--- src/rtl/operand_pkg.sv ---
// operand_pkg: shared limits and slice helper for the operand register pipeline.
package operand_pkg;
    localparam int MIN_DEPTH = 1;
    localparam int MIN_PORTS = 1;

    function automatic int slice_base(input int p, input int w);
        return p * w;
    endfunction
endpackage

--- src/rtl/operand_delay_line.sv ---
// operand_delay_line: DEPTH-stage data/valid shift pipeline with stall and flush.
module operand_delay_line #(
    parameter int DATA_WIDTH = 32,
    parameter int DEPTH      = 2
) (
    input  logic                  clk,
    input  logic                  reset_n,
    input  logic                  stall,
    input  logic                  flush,
    input  logic [DATA_WIDTH-1:0] in_data,
    input  logic                  in_valid,
    output logic [DATA_WIDTH-1:0] out_data,
    output logic                  out_valid
);
    logic [DATA_WIDTH-1:0] data_q [DEPTH];
    logic [DEPTH-1:0]      valid_q;

    // flush outranks stall so a stalled pipeline can still be cleared
    always_ff @(posedge clk) begin
        if (!reset_n || flush) begin
            for (int k = 0; k < DEPTH; k++) data_q[k] <= '0;
            valid_q <= '0;
        end else if (!stall) begin
            data_q[0]  <= in_data;
            valid_q[0] <= in_valid;
            for (int k = 1; k < DEPTH; k++) begin
                data_q[k]  <= data_q[k-1];
                valid_q[k] <= valid_q[k-1];
            end
        end
    end

    assign out_data  = data_q[DEPTH-1];
    assign out_valid = valid_q[DEPTH-1];
endmodule

--- src/rtl/operand_reg_pipe.sv ---
// operand_reg_pipe: operand holding register fanned out to NUM_PORTS aligned delay lines.
module operand_reg_pipe
    import operand_pkg::*;
#(
    parameter int DATA_WIDTH = 32,
    parameter int NUM_PORTS  = 2,
    parameter int DEPTH      = 2
) (
    input  logic                            clk,
    input  logic                            reset_n,
    input  logic                            load,
    input  logic [DATA_WIDTH-1:0]           data_in,
    input  logic                            stall,
    input  logic                            flush,
    input  logic [NUM_PORTS-1:0]            port_en,
    output logic [NUM_PORTS*DATA_WIDTH-1:0] data_out,
    output logic [NUM_PORTS-1:0]            valid_out,
    output logic                            hold_valid
);
    logic [DATA_WIDTH-1:0] hold_q;
    logic [DATA_WIDTH-1:0] inj_data;
    logic                  inj_on;

    if (DEPTH < MIN_DEPTH || NUM_PORTS < MIN_PORTS) begin : g_bad_params
        $error("operand_reg_pipe: DEPTH and NUM_PORTS must both be >= 1");
    end

    always_ff @(posedge clk) begin
        if (!reset_n) begin
            hold_q     <= '0;
            hold_valid <= 1'b0;
        end else if (load) begin
            hold_q     <= data_in;
            hold_valid <= 1'b1;
        end
    end

    // bypass lets a fresh load enter the pipelines on the same edge it is held
    always_comb begin
        inj_data = load ? data_in : hold_q;
        inj_on   = load | hold_valid;
    end

    for (genvar p = 0; p < NUM_PORTS; p++) begin : g_port
        operand_delay_line #(
            .DATA_WIDTH(DATA_WIDTH),
            .DEPTH     (DEPTH)
        ) u_line (
            .clk      (clk),
            .reset_n  (reset_n),
            .stall    (stall),
            .flush    (flush),
            .in_data  (inj_data),
            .in_valid (inj_on & port_en[p]),
            .out_data (data_out[slice_base(p, DATA_WIDTH) +: DATA_WIDTH]),
            .out_valid(valid_out[p])
        );
    end
endmodule

--- config.mk ---
export PLATFORM = ihp-sg13g2
export DESIGN_NAME = operand_reg_pipe
export DESIGN_NICKNAME = d
export VERILOG_FILES = /design/src/rtl/operand_pkg.sv /design/src/rtl/operand_delay_line.sv /design/src/rtl/operand_reg_pipe.sv
export SDC_FILE = /design/constraint.sdc
export NUM_CORES = 1
export LEC_CHECK = 0
export BUFFER_PORTS_ARGS = -buffer_cell sg13g2_buf_2
export CAP_MARGIN = 20
export CORE_ASPECT_RATIO = 0.75
export CORE_MARGIN = 20
export CORE_UTILIZATION = 58
export CTS_CLUSTER_DIAMETER = 30
export DETAILED_ROUTE_END_ITERATION = 12
export GPL_TIMING_DRIVEN = 0
export PLACE_DENSITY = 0.89
export SLEW_MARGIN = 20
export SYNTH_ARGS = -nofsm -noshare
export SYNTH_HDL_FRONTEND = slang
export SYNTH_SLANG_ARGS = --single-unit
--- constraint.sdc ---
create_clock -name clk -period 1.9 [get_ports clk]
set_clock_uncertainty 0.1 [all_clocks]
set_input_delay 0.095 -clock clk [delete_from_list [all_inputs] [get_ports clk]]
set_output_delay 0.095 -clock clk [all_outputs]
set_load 0.02 [all_outputs]
==> key figures <==
Run status
  • Status: finished with violations
  • Failing checks: max-fanout violations

Worst setup path
  • Data arrival time of the critical path: 1.73 ns
  • Crit-path max FO: 8
  • Crit. End Element: register
  • Crit start category: input pin
  • Required time of the critical path: 1.99 ns
  • Critical path class: input pin to register

Clock tree
  • Max clock buf depth: 2
  • Root buf cell: buf_4
  • Clock transition at the registers of the reported paths: 0.04 ns
  • CTS tree: built
  • Skew-Pair Late Insertion Delay: 0.34 ns
  • Sink Count: 101
  • Post-CTS setup buffers: 0
  • TritonCTS Buffers: 17
  • H-tree lvl count: 4

STA
  • Final setup fails: 0
  • Max-fanout violation count: 1
  • Final hold violation count: 0
  • Pins over their slew limit: 0
  • Final worst-path cycle share: 86.13%
  • Setup_tns: 0 ns
  • Tmin final: 1.636 ns
  • Worst slew pin tran: 0.2578 ns
  • Worst rel slew slack: 89.72%
  • Maximum clock frequency: 0.6111 GHz
  • Worst hold slack: 0.05910 ns
  • Setup ws final: 0.2636 ns
  • RSZ-0062 raised after global routing: no

Global routing
  • First-pass GRT wire length: 27170 um
  • Pin count of the biggest net entering global routing: 17
  • Vias in the first global route: 3891
  • GRT overflow: 0
  • GRT Total Usage: 9.741%
  • Initial antenna violation count: 0

Pwr
  • Worst vdd ir: 3176 uV
  • Pleak: 240.6 nW
  • PD cells: 400.9 nW/um2
  • Total power: 4.437 mW

Job
  • Max-cap violations: 0

Route
  • # DRC: 0
  • Vias/cell: 5.125
  • Vias: 3736
  • Routed Wire Length: 17970 um
  • Routed Antenna Nets: 0
  • First drt pass iteration count: 4
  • Wire per inst: 24.65 um
  • Drt first-iter violations: 276

Finish
  • Filler instances: 474
  • Final Non-Filler Cells: 729
  • Layout area overhead: 35.46%
  • Final Util: 82.33%
  • Design Area, Final: 11070 um2
  • Share of cells above drive strength 1: 18.52%
  • Ant. Diodes: 0
  • Nets: 759

Die
  • FP Rows: 26
  • Taps Inserted: 0
  • Chip Height: 142.8 um
  • Die width: 177.1 um
  • Starting Density: 60.78%
  • Die area: 25280 um2
  • Top Ports: 106
  • Core area: 13440 um2

Logic synthesis
  • Ys Warns: 1
  • Library cells used by synthesis: 17
  • Sequential fraction of the synthesis area: 60.55%
  • Synthesis-stage register bit count: 101
  • Gate Count Post-Synth: 437
  • Syn avg cell area: 18.70 um2
  • Cell Area, Synth: 8172 um2

Place
  • Placed cells: 663
  • Port bufs: 102
  • Hpwl dp: 12740 um
  • Pre-CTS setup slack: 0.4001 ns
  • Post-DP Area: 9997 um2
  • Gpl congestion: 0.5246

Min path
  • Worst Hold Class: input pin to register
[Yosys cell counts, drive strengths merged]
cell type	instances	area, um2
dfrbpq	101	4948
tiehi	1	7.258
nand3	34	308.4
or2	2	18.14
mux2	32	580.6
nor2	32	232.2
inv	35	190.5
a21o	32	406.4
o21ai	39	353.8
nand3b	1	12.70
nand2b	1	9.072
nor2b	2	25.40
and2	32	290.3
buf	93	789.3
[worst paths after layout]
check,startpoint,endpoint,slack [ns],cells past startpoint
max,reset_n,g_port[0].u_line.data_q[0][55],0.26,11
min,load,hold_q[23],0.06,3
max reg2reg,hold_q[31],hold_q[31],0.90,3
min reg2reg,g_port[1].u_line.valid_q[1],g_port[1].u_line.valid_q[1],0.20,2
[report_power, final]
group,internal [mW],switching (mW)
registers,2.95,0.0130
logic,0.150,0.144
clock network,0.653,0.530
total,3.75,0.687
[critical path, cell delays in order]
cell,delay [ns]
dlygate4sd3_1,0.36
buf_8,0.09
nor2b_2,0.12
buf_8,0.08
buf_1,0.18
nand2b_1,0.11
buf_2,0.10
buf_1,0.16
buf_4,0.12
buf_1,0.16
o21ai_1,0.15
[sequential cells by signal, summed over array words and instances (netlist names)]
register	flops
hold_valid	1
g_port.u_line.valid_q	4
g_port.u_line.data_q	64
hold_q	32
[layout by cell type (no fill, tap or decap), types with 4 or more instances in the layout]
cell	n
buf_2	108
nor2_1	32
buf_8	21
and2_1	32
o21ai_1	39
dfrbpq_1	101
inv_1	46
nand3_1	34
a21o_1	32
mux2_1	32
tiehi	101
buf_4	4
buf_1	103
dlygate4sd3_1	38
[cell families (layout without fill, tap and decap cells)]
group	count (synthesis)	in the layout	share of synthesized area (%)
buf+inv	128	320	11.99
simple gates	104	104	10.97
flops	101	101	60.55
compound gates	71	71	9.303
mux	32	32	7.105
other cells	1	101	0.08881
[per-layer routing]
layer | wire, um | GRT usage, %
Metal3 | 7084 | 13.64
Metal4 | 597 | 0.1110
Metal2 | 10250 | 26.95
Metal5 | 35 | 0.05599
[timing repair]
action,CTS,global route
hold buffers,38,0
gates resized for setup,0,0
hold endpoints to repair,69,0
[area by class of cell]
type / instances / area (um2) / area share [%]
inverters: 35 / 190.5 / 1.721
clock buffers: 17 / 391.9 / 3.540
multi-input cells: 207 / 2237 / 20.21
plain buffers: 93 / 789.3 / 7.130
flip-flops and latches: 101 / 4948 / 44.70
clock inverters: 11 / 59.88 / 0.5409
tie cells: 101 / 733.0 / 6.622
repair buffers: 164 / 1720 / 15.54
No activity file was read; power rests on OpenSTA's default activity.
